### src/rtl/sync_fifo_top.sv
// Single-clock FIFO: a RAM module (instance FIFO), wrap-bit pointers and a registered read port.
// Flags are decoded combinationally from the registered pointers.

module sync_fifo_mem #(
  parameter int W  = 8,
  parameter int D  = 256,
  parameter int AW = 8
) (
  input  logic          clk,
  input  logic          we,
  input  logic [AW-1:0] waddr,
  input  logic [W-1:0]  wdata,
  input  logic [AW-1:0] raddr,
  output logic [W-1:0]  rdata
);
  // Left unreset so benches can preload it hierarchically.
  reg [W-1:0] mem [0:D-1];

  always_ff @(posedge clk) begin
    if (we) mem[waddr] <= wdata;
  end

  assign rdata = mem[raddr];
endmodule

module sync_fifo_top #(
  parameter int data_width_p = 8,
  parameter int mem_depth_p  = 256,
  parameter int addr_size_p  = 8
) (
  input  logic                    clk,
  input  logic                    rst,
  input  logic                    wr_en,
  input  logic                    rd_en,
  input  logic [data_width_p-1:0] data_in,
  output logic                    full,
  output logic                    empty,
  output logic [data_width_p-1:0] data_out
);
  localparam int PW = addr_size_p + 1;

  logic [PW-1:0]           wptr_q, wptr_d, rptr_q, rptr_d;
  logic [data_width_p-1:0] data_out_q, data_out_d, rd_word;
  logic                    wr_ok, rd_ok;

  assign empty = (wptr_q == rptr_q);
  assign full  = (wptr_q[addr_size_p] != rptr_q[addr_size_p]) &&
                 (wptr_q[addr_size_p-1:0] == rptr_q[addr_size_p-1:0]);

  always_comb begin
    wr_ok      = wr_en && !full;
    rd_ok      = rd_en && !empty;
    wptr_d     = wptr_q + {{(PW-1){1'b0}}, wr_ok};
    rptr_d     = rptr_q + {{(PW-1){1'b0}}, rd_ok};
    data_out_d = rd_ok ? rd_word : data_out_q;
  end

  // A write on a reset edge is suppressed so RAM only changes for accepted pushes.
  sync_fifo_mem #(
    .W (data_width_p),
    .D (mem_depth_p),
    .AW(addr_size_p)
  ) FIFO (
    .clk  (clk),
    .we   (wr_ok && !rst),
    .waddr(wptr_q[addr_size_p-1:0]),
    .wdata(data_in),
    .raddr(rptr_q[addr_size_p-1:0]),
    .rdata(rd_word)
  );

  always_ff @(posedge clk) begin
    if (rst) begin
      wptr_q     <= '0;
      rptr_q     <= '0;
      data_out_q <= '0;
    end else begin
      wptr_q     <= wptr_d;
      rptr_q     <= rptr_d;
      data_out_q <= data_out_d;
    end
  end

  assign data_out = data_out_q;
endmodule

### config.mk
export PLATFORM = asap7
export DESIGN_NAME = sync_fifo_top
export DESIGN_NICKNAME = d
export VERILOG_FILES = /design/src/rtl/sync_fifo_top.sv
export SDC_FILE = /design/constraint.sdc
export NUM_CORES = 2
export LEC_CHECK = 0
export BUFFER_PORTS_ARGS = -buffer_cell BUFx3_ASAP7_75t_R
export CAP_MARGIN = 10
export CORE_MARGIN = 2
export CORE_UTILIZATION = 25
export CORNER = TC
export DETAILED_ROUTE_END_ITERATION = 10
export PLACE_DENSITY = 0.49
export SLEW_MARGIN = 20
export SYNTH_ARGS = -nofsm -noshare
export SYNTH_HDL_FRONTEND = slang
export SYNTH_SLANG_ARGS = --single-unit
### constraint.sdc
# times in ps, capacitances in fF
create_clock -name clk -period 700 [get_ports clk]
set_input_delay 175 -clock clk [delete_from_list [all_inputs] [get_ports clk]]
set_output_delay 175 -clock clk [all_outputs]
set_load 2 [all_outputs]
==> flow_summary.json <==
{
  "synth_cells": 10851,
  "drc": 0,
  "setup_ws_ps": 81.4,
  "crit_fanout": 40,
  "holdCritPathClass": "register to register",
  "holdPathStages": 1,
  "critPathMaxStageDelay_ps": 97,
  "period_minus_slack_ps": 619,
  "nets": 10151,
  "worst_slew_pin_slew_ps": 233,
  "cts_resized": 0,
  "grt_pass1_wl_um": 54800,
  "path_delay_family": "flip-flops",
  "start_util_pct": 25.1,
  "route.m3.wl_um": 19000,
  "die_w_um": 79.1,
  "async_flop_share_pct": 0,
  "wl_m2_um": 17500,
  "cp-start-kind": "register",
  "synth_area_leader_cell": "DFFHQNx1",
  "grt_max_degree": 137,
  "cp-end-kind": "output port",
  "cts-root-buf": "BUFx16f",
  "diodes": 0,
  "vias_per_cell": 8.40,
  "finalWeightedCongestion": 0.561,
  "wl_per_cell_um": 3.54,
  "routed_wl_um": 39600,
  "reg2reg_to": "data_out[4]",
  "clkTransAtPathRegs_ps": 18,
  "area_growth_pct": 2.90,
  "grt_pass1_vias": 78549,
  "crit_chain": "BUFx6f -> XNOR2x2 -> AND4x1 -> AND3x1 -> BUFx3",
  "yosysMostFrequentCell": "AO21x1",
  "r2r_start": "rptr_q[0]",
  "synth-seq-cells": 2074,
  "vias": 94173,
  "worstRegToRegCells": 11,
  "clk_latency_ps": 136,
  "cts_inserted_buffers": 121,
  "gr-usage-all-layers_pct": 7.24,
  "overflow": 0,
  "drtIter0Drc": 1928,
  "vdd_drop_max_v": 0.00304,
  "routed.top_layer": "M5",
  "synthDominantCellAreaShare_pct": 42.9,
  "cp_slowest_cell": "DFFHQNx3",
  "holdCritStartpoint": "FIFO.mem[87][6]",
  "cts_setup_buffers": 0,
  "syn_avg_cell_area_um2": 0.130,
  "hold_violations": 0,
  "cap_violations": 0,
  "wl_m4_um": 2690,
  "seq_area_um2": 605,
  "fin_crit_sh_pct": 88.4,
  "synthFlopType": "DFFHQNx1",
  "finClkSkew_ps": 20.8,
  "power_density_nw_per_um2": 5450,
  "ant_nets": 0,
  "post-route-util_pct": 25.9,
  "yosys_warnings": 1,
  "portBuffers": 21,
  "cts.sinks": 2074,
  "rows": 277,
  "maxSlewHeadroom_pct": 27.1,
  "crit_arrival_ps": 444,
  "cp.depth": 5,
  "h-tree-depth": 3,
  "setup_viol": 0,
  "fmax_ghz": 1.62,
  "seq_area_frac_synth_pct": 42.9,
  "hpwl_um": 23900,
  "worst-path-buf-inv": 2,
  "synth.area.top_cells": "DFFHQNx1 (43%), AO21x1 (14%), NOR2x1 (12%), OA211x2 (4.9%), BUFx2 (4.1%)",
  "num_io_pins": 22,
  "setup_tns_ps": 0,
  "multi_input_area_um2": 705,
  "rsz0062_at_grt": "no",
  "slew_viol_final": 0,
  "pre_cts_ws_ps": 143,
  "dieArea_um2": 6260,
  "dr.pass1.iters": 6,
  "chipHeight_um": 79.1,
  "cp.required_ps": 525,
  "drive_gt1_share_pct": 20.0,
  "cts_buffer_depth": 4,
  "core_area_um2": 5610,
  "regToRegSetupSlack_ps": 106,
  "synth_common_cells": "AO21x1 (2,337), DFFHQNx1 (2,074), NOR2x1 (1,950)",
  "ys_types": 45,
  "p_total_uw": 7920,
  "netlist_area_um2": 1410,
  "n_fill_cell": 23602,
  "status": "completed",
  "synth.net_count": 10863,
  "holdBufCountCts": 0,
  "min_to": "FIFO.mem[87][6]",
  "cts_tree": "done",
  "path_class": "register to output port",
  "power_leakage_uw": 1.45
}
[report_power, final]
part | internal [uW] | switching [uW]
Clock | 2060 | 1320
Combinational | 393 | 562
Sequential | 3550 | 25.9
Total | 6000 | 1910
[sequential cells by signal (all words and copies together) (netlist names)]
name / flops
FIFO.mem: 2048
wptr_q: 9
rptr_q: 9
data_out: 8
[metrics by stage]
stage | cells | hold slack (ps) | cell area [um2]
after floorplan | 10851 | 51.4 | 1410
after global placement | 10979 | 54.4 | 1380
after detailed placement | 10979 | 54.8 | 1380
after CTS | 11198 | 55.2 | 1450
after global routing | 11207 | 56.7 | 1450
final | 11207 | 56.4 | 1450
[layer usage]
metal / vias up / global-route usage, %
M1: 35156 / -
M6: 0 / 0
M4: 301 / 1.41
M7: - / 0
M3: 4038 / 14.8
M5: 0 / 0.570
M2: 54678 / 18.2
[logic make-up (layout without fill, tap and decap cells)]
| family | after synthesis | count (layout) | synth area share, % |
|---|---|---|---|
| AOI/OAI and AO/OA | 3565 | 3565 | 26.0 |
| xor gates and xnor gates | 22 | 22 | 0.250 |
| buffers and inverters | 1460 | 844 | 7.19 |
| DFF | 2074 | 2074 | 42.9 |
| and+or+nand+nor | 3730 | 3730 | 23.7 |
[final cells by class]
type                            instances  area share, %
Inverter                              406           1.25
Multi-Input combinational cell       7317           48.5
Sequential cell                      2074           41.7
Clock buffer                          199           4.48
Clock inverter                         20          0.135
Tap cell                              972           1.95
Timing Repair Buffer                  219           1.98
[how the worst max path moves through the flow]
| stage | startpoint | to | slack, ps |
|---|---|---|---|
| after floorplan | rst | FIFO.mem[228][0] | 265 |
| after global placement | rst | FIFO.mem[11][7] | 149 |
| after detailed placement | rst | FIFO.mem[11][1] | 143 |
| after CTS | rptr_q[2] | empty | 39 |
| after global routing | rptr_q[2] | empty | 54 |
| final | rptr_q[2] | empty | 81 |
[layout by cell type, fill, tap and decap left out, types with 13 or more instances in the layout]
cell type	n
AND2x4	99
INVx1	401
DFFHQNx1	2068
OR2x2	329
BUFx24	129
OA221x2	31
BUFx4f	29
BUFx10	40
AO33x2	35
AND3x1	204
AND2x2	359
OA21x2	71
OAI22x1	13
XNOR2x2	14
OA33x2	54
AND4x1	34
INVx3	17
OA211x2	590
AOI211x1	188
OR4x1	102
OR3x1	41
AO221x1	61
NAND2x1	603
BUFx6f	65
BUFx2	16
BUFx3	121
AO21x1	2337
OAI21x1	150
NOR2x1	1950
AO32x1	20
No activity file was read; power rests on OpenSTA's default activity.
